===== config.mk =====
export PLATFORM = asap7
export DESIGN_NAME = sd_bd_fetch
export DESIGN_NICKNAME = d
export VERILOG_FILES = /design/src/rtl/sd_bd_fetch.sv
export SDC_FILE = /design/constraint.sdc
export NUM_CORES = 1
export LEC_CHECK = 0
export ABC_AREA = 1
export BUFFER_PORTS_ARGS = -buffer_cell BUFx4_ASAP7_75t_R
export CORE_UTILIZATION = 40
export CORNER = BC
export CTS_BUF_LIST = BUFx16f_ASAP7_75t_R
export DETAILED_ROUTE_END_ITERATION = 10
export PLACE_DENSITY = 0.67
export REMOVE_ABC_BUFFERS = 1
export SLEW_MARGIN = 20
export SYNTH_ARGS = -nofsm -noshare
export SYNTH_HDL_FRONTEND = slang
export SYNTH_SLANG_ARGS = --single-unit

===== constraint.sdc =====
# times in ps, capacitances in fF
create_clock -name clk -period 180 [get_ports clk]
set_clock_uncertainty 10 [all_clocks]
set_input_delay 0 -clock clk [delete_from_list [all_inputs] [get_ports clk]]
set_output_delay 0 -clock clk [all_outputs]
set_load 10 [all_outputs]

===== src/rtl/sd_bd_fetch.sv =====
// Reads one buffer descriptor from the BD store, dispatches it to the SD engine and retires it.
// Build option: define SD_BD_FETCH_TIMEOUT_EN to add a BUSY watchdog of TIMEOUT cycles.
//
// state      | meaning
// S_IDLE     | waiting for a pending BD (free_bd < BD_DEPTH)
// S_READ     | one re_s pulse per cycle, WORDS_PER_BD pulses
// S_DRAIN    | waiting for the last word out of the read-latency pipe
// S_DISPATCH | cmd_valid held until the engine accepts
// S_BUSY     | waiting for xfer_done (or watchdog)
// S_ACK      | a_cmp pulse, counter bumps
// S_GAP      | quiet cycle so the store can update free_bd
module sd_bd_fetch #(
  parameter int MEM_W        = 16,
  parameter int WORDS_PER_BD = 4,
  parameter int BD_DEPTH     = 8,
  parameter int CNT_W        = 4,
  parameter int RD_LAT       = 1,
  parameter int TIMEOUT      = 1023
) (
  input  logic                              clk,
  input  logic                              rst,
  input  logic [CNT_W-1:0]                  free_bd,
  input  logic [MEM_W-1:0]                  dat_out_s,
  output logic                              re_s,
  output logic                              a_cmp,
  output logic                              cmd_valid,
  input  logic                              cmd_ready,
  output logic [MEM_W*WORDS_PER_BD/2-1:0]   cmd_addr,
  output logic [MEM_W*WORDS_PER_BD/2-1:0]   cmd_arg,
  input  logic                              xfer_done,
  input  logic                              xfer_err,
  output logic                              cmp_err,
  output logic                              busy,
  output logic [15:0]                       bd_done_cnt
);
  localparam int BD_W = MEM_W * WORDS_PER_BD;
  localparam int HALF = BD_W / 2;
  localparam int WC_W = (WORDS_PER_BD > 2) ? $clog2(WORDS_PER_BD) : 1;
  localparam logic [WC_W-1:0] LAST_WORD = WC_W'(WORDS_PER_BD - 1);

  if (RD_LAT < 1 || RD_LAT > 3 || WORDS_PER_BD < 2 || (WORDS_PER_BD % 2) != 0 || TIMEOUT < 1)
  begin : g_bad_params
    $error("sd_bd_fetch: illegal parameter combination");
  end

  typedef enum logic [2:0] {
    S_IDLE, S_READ, S_DRAIN, S_DISPATCH, S_BUSY, S_ACK, S_GAP
  } state_t;

  state_t                 state_q, state_d;
  logic [WC_W-1:0]        rd_cnt_q, rd_cnt_d, cap_cnt_q, cap_cnt_d;
  logic [RD_LAT-1:0]      pipe_q, pipe_d;
  logic [BD_W-MEM_W-1:0]  bd_q, bd_d;
  logic                   re_s_q, re_s_d, a_cmp_q, a_cmp_d, cmd_valid_q, cmd_valid_d;
  logic                   cmp_err_q, cmp_err_d, busy_q, busy_d;
  logic [HALF-1:0]        cmd_addr_q, cmd_addr_d, cmd_arg_q, cmd_arg_d;
  logic [15:0]            done_cnt_q, done_cnt_d;

  logic            cap, pending;
  logic [BD_W-1:0] bd_sh;

`ifdef SD_BD_FETCH_TIMEOUT_EN
  localparam int TO_W = $clog2(TIMEOUT + 1);
  logic [TO_W-1:0] to_cnt_q, to_cnt_d;
`endif

  assign cap     = pipe_q[RD_LAT-1];
  assign bd_sh   = {bd_q, dat_out_s};
  // Out-of-range counts from the store read as "empty".
  assign pending = free_bd < CNT_W'(BD_DEPTH);

  always_comb begin
    state_d     = state_q;
    rd_cnt_d    = rd_cnt_q;
    cap_cnt_d   = cap_cnt_q;
    pipe_d      = pipe_q << 1;
    pipe_d[0]   = re_s_q;
    bd_d        = bd_q;
    re_s_d      = 1'b0;
    a_cmp_d     = 1'b0;
    cmd_valid_d = cmd_valid_q;
    cmd_addr_d  = cmd_addr_q;
    cmd_arg_d   = cmd_arg_q;
    cmp_err_d   = cmp_err_q;
    done_cnt_d  = done_cnt_q;
`ifdef SD_BD_FETCH_TIMEOUT_EN
    to_cnt_d    = to_cnt_q;
`endif
    if (cap) begin
      bd_d      = bd_sh[BD_W-MEM_W-1:0];
      cap_cnt_d = cap_cnt_q + 1'b1;
    end
    case (state_q)
      S_IDLE: begin
        if (pending) begin
          state_d  = S_READ;
          re_s_d   = 1'b1;
          rd_cnt_d = '0;
        end
      end
      S_READ: begin
        if (rd_cnt_q == LAST_WORD) begin
          state_d  = S_DRAIN;
          rd_cnt_d = '0;
        end else begin
          rd_cnt_d = rd_cnt_q + 1'b1;
          re_s_d   = 1'b1;
        end
      end
      S_DRAIN: begin
        if (cap && cap_cnt_q == LAST_WORD) begin
          state_d     = S_DISPATCH;
          cmd_valid_d = 1'b1;
          cmd_addr_d  = bd_sh[BD_W-1 -: HALF];
          cmd_arg_d   = bd_sh[HALF-1:0];
          cap_cnt_d   = '0;
        end
      end
      S_DISPATCH: begin
        if (cmd_ready) begin
          state_d     = S_BUSY;
          cmd_valid_d = 1'b0;
`ifdef SD_BD_FETCH_TIMEOUT_EN
          to_cnt_d    = TO_W'(TIMEOUT - 1);
`endif
        end
      end
      S_BUSY: begin
        if (xfer_done) begin
          state_d    = S_ACK;
          a_cmp_d    = 1'b1;
          cmp_err_d  = xfer_err;
          done_cnt_d = done_cnt_q + 16'd1;
        end
`ifdef SD_BD_FETCH_TIMEOUT_EN
        else if (to_cnt_q == '0) begin
          state_d    = S_ACK;
          a_cmp_d    = 1'b1;
          cmp_err_d  = 1'b1;
          done_cnt_d = done_cnt_q + 16'd1;
        end else begin
          to_cnt_d = to_cnt_q - 1'b1;
        end
`endif
      end
      S_ACK: state_d = S_GAP;
      S_GAP: begin
        state_d   = S_IDLE;
        cmp_err_d = 1'b0;
      end
      default: state_d = S_IDLE;
    endcase
    busy_d = (state_d != S_IDLE);
  end

  always_ff @(posedge clk) begin
    if (!rst) begin
      state_q     <= S_IDLE;
      rd_cnt_q    <= '0;
      cap_cnt_q   <= '0;
      pipe_q      <= '0;
      bd_q        <= '0;
      re_s_q      <= 1'b0;
      a_cmp_q     <= 1'b0;
      cmd_valid_q <= 1'b0;
      cmd_addr_q  <= '0;
      cmd_arg_q   <= '0;
      cmp_err_q   <= 1'b0;
      busy_q      <= 1'b0;
      done_cnt_q  <= '0;
`ifdef SD_BD_FETCH_TIMEOUT_EN
      to_cnt_q    <= '0;
`endif
    end else begin
      state_q     <= state_d;
      rd_cnt_q    <= rd_cnt_d;
      cap_cnt_q   <= cap_cnt_d;
      pipe_q      <= pipe_d;
      bd_q        <= bd_d;
      re_s_q      <= re_s_d;
      a_cmp_q     <= a_cmp_d;
      cmd_valid_q <= cmd_valid_d;
      cmd_addr_q  <= cmd_addr_d;
      cmd_arg_q   <= cmd_arg_d;
      cmp_err_q   <= cmp_err_d;
      busy_q      <= busy_d;
      done_cnt_q  <= done_cnt_d;
`ifdef SD_BD_FETCH_TIMEOUT_EN
      to_cnt_q    <= to_cnt_d;
`endif
    end
  end

  assign re_s        = re_s_q;
  assign a_cmp       = a_cmp_q;
  assign cmd_valid   = cmd_valid_q;
  assign cmd_addr    = cmd_addr_q;
  assign cmd_arg     = cmd_arg_q;
  assign cmp_err     = cmp_err_q;
  assign busy        = busy_q;
  assign bd_done_cnt = done_cnt_q;

endmodule


==> results.cfg, run 1 <==
[floorplanning]
io_pins = 110
start_util_pct = 41.0
design.core.area_um2 = 209
die_y_um = 16.6
rows = 53
die_w_um = 16.6
die_area_um2 = 276

[clock_network]
cts_sinks = 141
htree_levels = 4
clk_latency_ps = 48
numCtsBuffers = 17
cts_buffer_depth = 2
path_clk_slew_ps = 9
cts_tree = done
clockRootBuffer = BUFx16f

[global_routing]
grt_pass1_vias = 5775
overflow = 0
grt_pass1_wl_um = 2620
track_usage_pct = 7.06
grt_max_degree = 40

[layout]
drive_gt1_share_pct = 49.7
final_cell_area_um2 = 111
final_util_pct = 53.2
final.fill_count = 1039
syn2layout_area_growth_pct = 30.0
nNetsFinal = 872
n_antenna_cell = 0

[logic_synthesis]
synth_cells = 662
synth_area_um2 = 85.5
synth_top_cell_by_area = DFFHQNx1
ys_seq_elements = 141
ys_types = 25
synth.area.top_cells = DFFHQNx1 48%, OA21x2 12%, OA211x2 8.9%
seq_area_frac_synth_pct = 48.1
yosys_warnings = 1
synth_area_per_cell_um2 = 0.129
netlist.area_leader.share_pct = 48.1

[power]
p_leak_nw = 77.0
power_density_nw_per_um2 = 27000
total_power_mw = 3.00
ir_worst_vdd_v = 0.0103

[worst_setup_path]
crit_end = bd_done_cnt[9]
crit_buf_inv = 3
crit_path_end_kind = flop
path_depth = 8
path_common_cell = NOR2x2
slowest_stage = DFFHQNx1
start_kind = flop
r2r_cells = 8
crit_chain = INVx2 > BUFx6f > NOR2x2 > NAND2x2 > NOR2x2 > INVx1 > OAI21x1 > AND3x1
cp_data_arrival_time_ps = 206
worstPathRequired_ps = 205
cp_max_fo = 7
crit_start = state_q[1]
reg2reg_from = state_q[1]
rrSetupSlack_ps = -2
cp_top_family = simple AND/OR/NAND/NOR gates
timing.rr.end = bd_done_cnt[9]
slowest_delay_ps = 42
critPathKind = reg2reg

[placed_design]
dp.final_hpwl_um = 1080
gp_congestion = 0.525
dpl-instance-area_um2 = 99.2
port_buffers = 106
place_ws_ps = -4.52

[sta]
setup-violations-final = 3
finalHoldViolCount = 0
rsz0062_at_grt = yes
worstMarginPinSlew_ps = 72.6
maxSlewViolCount = 0
holdWs_ps = 3.78
min_period_over_period_pct = 101
min_period_ps = 182
relSlewSlack_pct = 77.3
layout_setup_ws_ps = -1.95
max_freq_ghz = 5.50

[routing]
wl_m4_um = 122
drc = 0
routed_wl_um = 1570
m2_length_um = 677
dr_total_vias = 5878
via_per_inst = 6.08
drt_first_pass_iters = 4
drt_iter0_drc = 123
wl_m3_um = 730
wire_per_inst_um = 1.62
antenna_left = 0

[worst_hold_path]
hold_path.class = in2reg

[run]
cap_violations = 0

[run_status]
violations = negative setup slack
status = complete, but fails checks
-- logic make-up (layout without fill, tap and decap cells) --
kind of cell | count (synthesis) | count (layout) | synth area share (%)
AND/OR/NAND/NOR | 142 | 142 | 15.7
flip-flops | 141 | 141 | 48.1
buffers and inverters | 190 | 388 | 12.2
AO/OA/AOI/OAI | 189 | 189 | 24.0
-- sequential cells by signal (all words and copies together) (netlist names), 2 cells and up --
| register | cells |
|---|---|
| bd_q | 48 |
| cap_cnt_q | 2 |
| rd_cnt_q | 2 |
| cmd_addr | 32 |
| state_q | 3 |
| cmd_arg | 32 |
| bd_done_cnt | 16 |
-- worst register-to-register path, stage delays in order (launching register included) --
cell and delay [ps]:
DFFHQNx1 42, INVx2 9, BUFx6f 14, NOR2x2 10, NAND2x2 12, NOR2x2 22
INVx1 20, OAI21x1 12, AND3x1 19
-- power by group --
part	leakage [nW]	switching [mW]	internal, mW
registers	23.2	0.0117	1.24
logic	47.2	0.101	0.116
clock network	6.70	0.547	0.989
-- final cells by class --
class,count,area (um2),share of cell area [%]
inverter,150,6.62,5.96
clock inverter,13,0.831,0.748
sequential,141,41.1,37.0
timing repair buffer,206,19.4,17.4
tap,106,3.09,2.78
multi-input combinational,331,33.9,30.6
clock buffer,19,6.09,5.49
-- Yosys cell counts (all sizes together) --
master,n
OR2,1
AND4,1
NAND2,88
OR4,1
DFFHQN,141
INV,150
NOR2,26
OA21,101
NAND3,5
AOI211,2
AND3,12
OAI21,10
AND2,8
AOI21,5
OA211,65
BUF,40
AO21,6
-- per-stage QoR --
stage	std cells	setup TNS, ps
after detailed placement	869	-96.2
after CTS	964	0
after global placement	869	-4.06
after floorplan	622	-21302
final	966	-2.99
after global routing	966	-82.1
-- cell usage in the layout, fill, tap and decap left out, drive strengths merged, types with 5 or more instances in the layout --
cell | netlist | layout
AOI21 | 5 | 5
DFFHQN | 141 | 141
AND2 | 8 | 8
NAND2 | 88 | 88
OA211 | 65 | 65
OAI21 | 10 | 10
BUF | 40 | 225
AO21 | 6 | 6
NOR2 | 26 | 26
INV | 150 | 163
NAND3 | 5 | 5
OA21 | 101 | 101
AND3 | 12 | 12
-- worst min path at each step --
stage | startpoint | end | slack [ps] | cells after the start
final | dat_out_s[14] | cmd_arg[14] | 4 | 5
after global routing | dat_out_s[9] | cmd_arg[9] | 3 | 5
after CTS | cmd_ready | cmd_valid | 2 | 6
after detailed placement | cmd_ready | cmd_valid | 18 | 3
after global placement | cmd_ready | cmd_valid | 18 | 3
after floorplan | rst | bd_done_cnt[11] | -11 | 2
-- routing by layer --
layer	global-route usage, %	part of all wire (%)
M3	13.4	47
M7	0	0
M4	3.29	7.8
M5	1.86	2.4
M2	16.0	43
M6	0	0
-- timing repair --
action / CTS / global route
pin swaps: 1 / 8
hold endpoints to repair: 49 / 0
setup buffers: 2 / 2
setup endpoints to repair: 35 / 48
hold buffers: 61 / 0
resized for setup: 2 / 2
No activity file was read; power rests on OpenSTA's default activity.
==> run 2: changes to the inputs <==
- SETUP_SLACK_MARGIN: default -> 40.0
==> run 2 against run 1 <==
Effect of this change: the run still ends with negative setup slack unresolved; routed wire length is 14% higher; combinational power increased by 24%; clock-buffer cell count is the same; via count increased by 5.6%; die area is the same; critical path depth is 2 lower; maximum frequency fell by 1.7%; first-iteration DRC count shrank 3.3%; core utilization rose by 4.2 points; largest cell class unchanged.
==> results.cfg, run 2 (synthesis gave the netlist of run 1 again) <==
[routing]
antenna_left = 0
wire_per_inst_um = 1.77
dr_total_vias = 6208
routed_wl_um = 1790
via_per_inst = 6.14
wl_m3_um = 849
wl_m4_um = 150
drt_iter0_drc = 119
drt_first_pass_iters = 3
m2_length_um = 749
drc = 0

[global_routing]
grt_pass1_wl_um = 2800
track_usage_pct = 7.66
grt_pass1_vias = 5922
overflow = 0
grt_max_degree = 40

[worst_setup_path]
start_kind = flop
critPathKind = reg2reg
cp_max_fo = 20
worstPathRequired_ps = 206
cp_data_arrival_time_ps = 211
slowest_delay_ps = 42
crit_buf_inv = 2
slowest_stage = DFFHQNx1
cp_top_family = simple AND/OR/NAND/NOR gates
crit_path_end_kind = flop
crit_chain = INVx2 > AND3x2 > NAND2x2 > BUFx6f > NAND2x1 > OA211x2

[sta]
min_period_ps = 185
max_freq_ghz = 5.40
maxSlewViolCount = 0
finalHoldViolCount = 0
rsz0062_at_grt = yes
setup-violations-final = 27
layout_setup_ws_ps = -5.18
holdWs_ps = 3.39
min_period_over_period_pct = 103
relSlewSlack_pct = 77.5
worstMarginPinSlew_ps = 72.1

[power]
power_density_nw_per_um2 = 25500
ir_worst_vdd_v = 0.0103
total_power_mw = 3.06
p_leak_nw = 91.6

[floorplanning]
design.core.area_um2 = 209
die_w_um = 16.6
die_area_um2 = 276
start_util_pct = 41.0
rows = 53
die_y_um = 16.6
io_pins = 110

[run_status]
status = complete, but fails checks
violations = negative setup slack

[placed_design]
gp_congestion = 0.525
port_buffers = 106
dp.final_hpwl_um = 1080
place_ws_ps = -4.52

[clock_network]
numCtsBuffers = 17
cts_sinks = 141
cts_tree = done
path_clk_slew_ps = 10
clockRootBuffer = BUFx16f
cts_buffer_depth = 2
clk_latency_ps = 48
htree_levels = 4

[layout]
regMostFlops = bd_q
nNetsFinal = 917
largest_register_ffs = 48
layout_common_cells = 140 x DFFHQNx1, 132 x INVx1, 101 x OA21x2, 90 x BUFx4, 80 x NAND2x1
final_common_cell = DFFHQNx1
drive_gt1_share_pct = 54.3
n_antenna_cell = 0
syn2layout_area_growth_pct = 40.2

[worst_hold_path]
hold_path.class = in2reg

[run]
cap_violations = 0
[run 2: path summary, 6_finish.rpt]
path | endpoint | slack (ps) | cells past startpoint | startpoint
setup / recovery | cmd_addr[17] | -5 | 6 | state_q[1]
hold / removal | cmd_arg[9] | 3 | 5 | dat_out_s[9]
setup reg to reg | cmd_addr[17] | -5 | 6 | state_q[1]
hold reg to reg | cap | 23 | 1 | re_s
[run 2: cell type report]
cell class	count	area [um2]
Fill cell	1000	88.8
Sequential cell	141	41.1
Multi-Input combinational cell	332	34.3
Timing Repair Buffer	250	27.3
Inverter	150	7.09
Clock buffer	19	6.09
Tap cell	106	3.09
Clock inverter	13	0.831
[run 2: tightest hold or removal path, stage by stage]
cell and delay [ps]:
BUFx2 10, BUFx2 12, BUFx4 17, BUFx2 14, OA211x2 21
[run 2: metrics by stage]
stage / TNS [ps] / std cells / instance area [um2] / util [%]
finish: -63.6 / 1011 / 120 / 57.4
global route: -149 / 1011 / 120 / 57.4
CTS: 0 / 992 / 116 / 55.7
detailed placement: -96.2 / 869 / 99.2 / 47.5
global placement: -4.06 / 869 / 99.2 / 47.5
floorplan: -21302 / 622 / 81.6 / -
[run 2: where the power goes]
part           switching (mW)  total [mW]  internal (mW)
combinational           0.115       0.268          0.152
sequential             0.0117        1.25           1.24
clock                   0.550        1.54          0.989
total                   0.677        3.06           2.38
[run 2: what timing repair did]
| item | in CTS | in global routing |
|---|---|---|
| endpoints found under the hold margin | 47 | 0 |
| pin swaps | 19 | 32 |
| endpoints found under the setup margin | 152 | 157 |
| setup buffers | 22 | 14 |
| cloned | 9 | 5 |
| resized for setup | 86 | 43 |
| hold buffers | 60 | 0 |
[run 2: routing by layer]
layer	track usage [%]	share of wire [%]
M7	0	0
M6	0	0
M5	1.86	2.1
M4	3.04	8.4
M3	14.6	48
M2	18.0	42
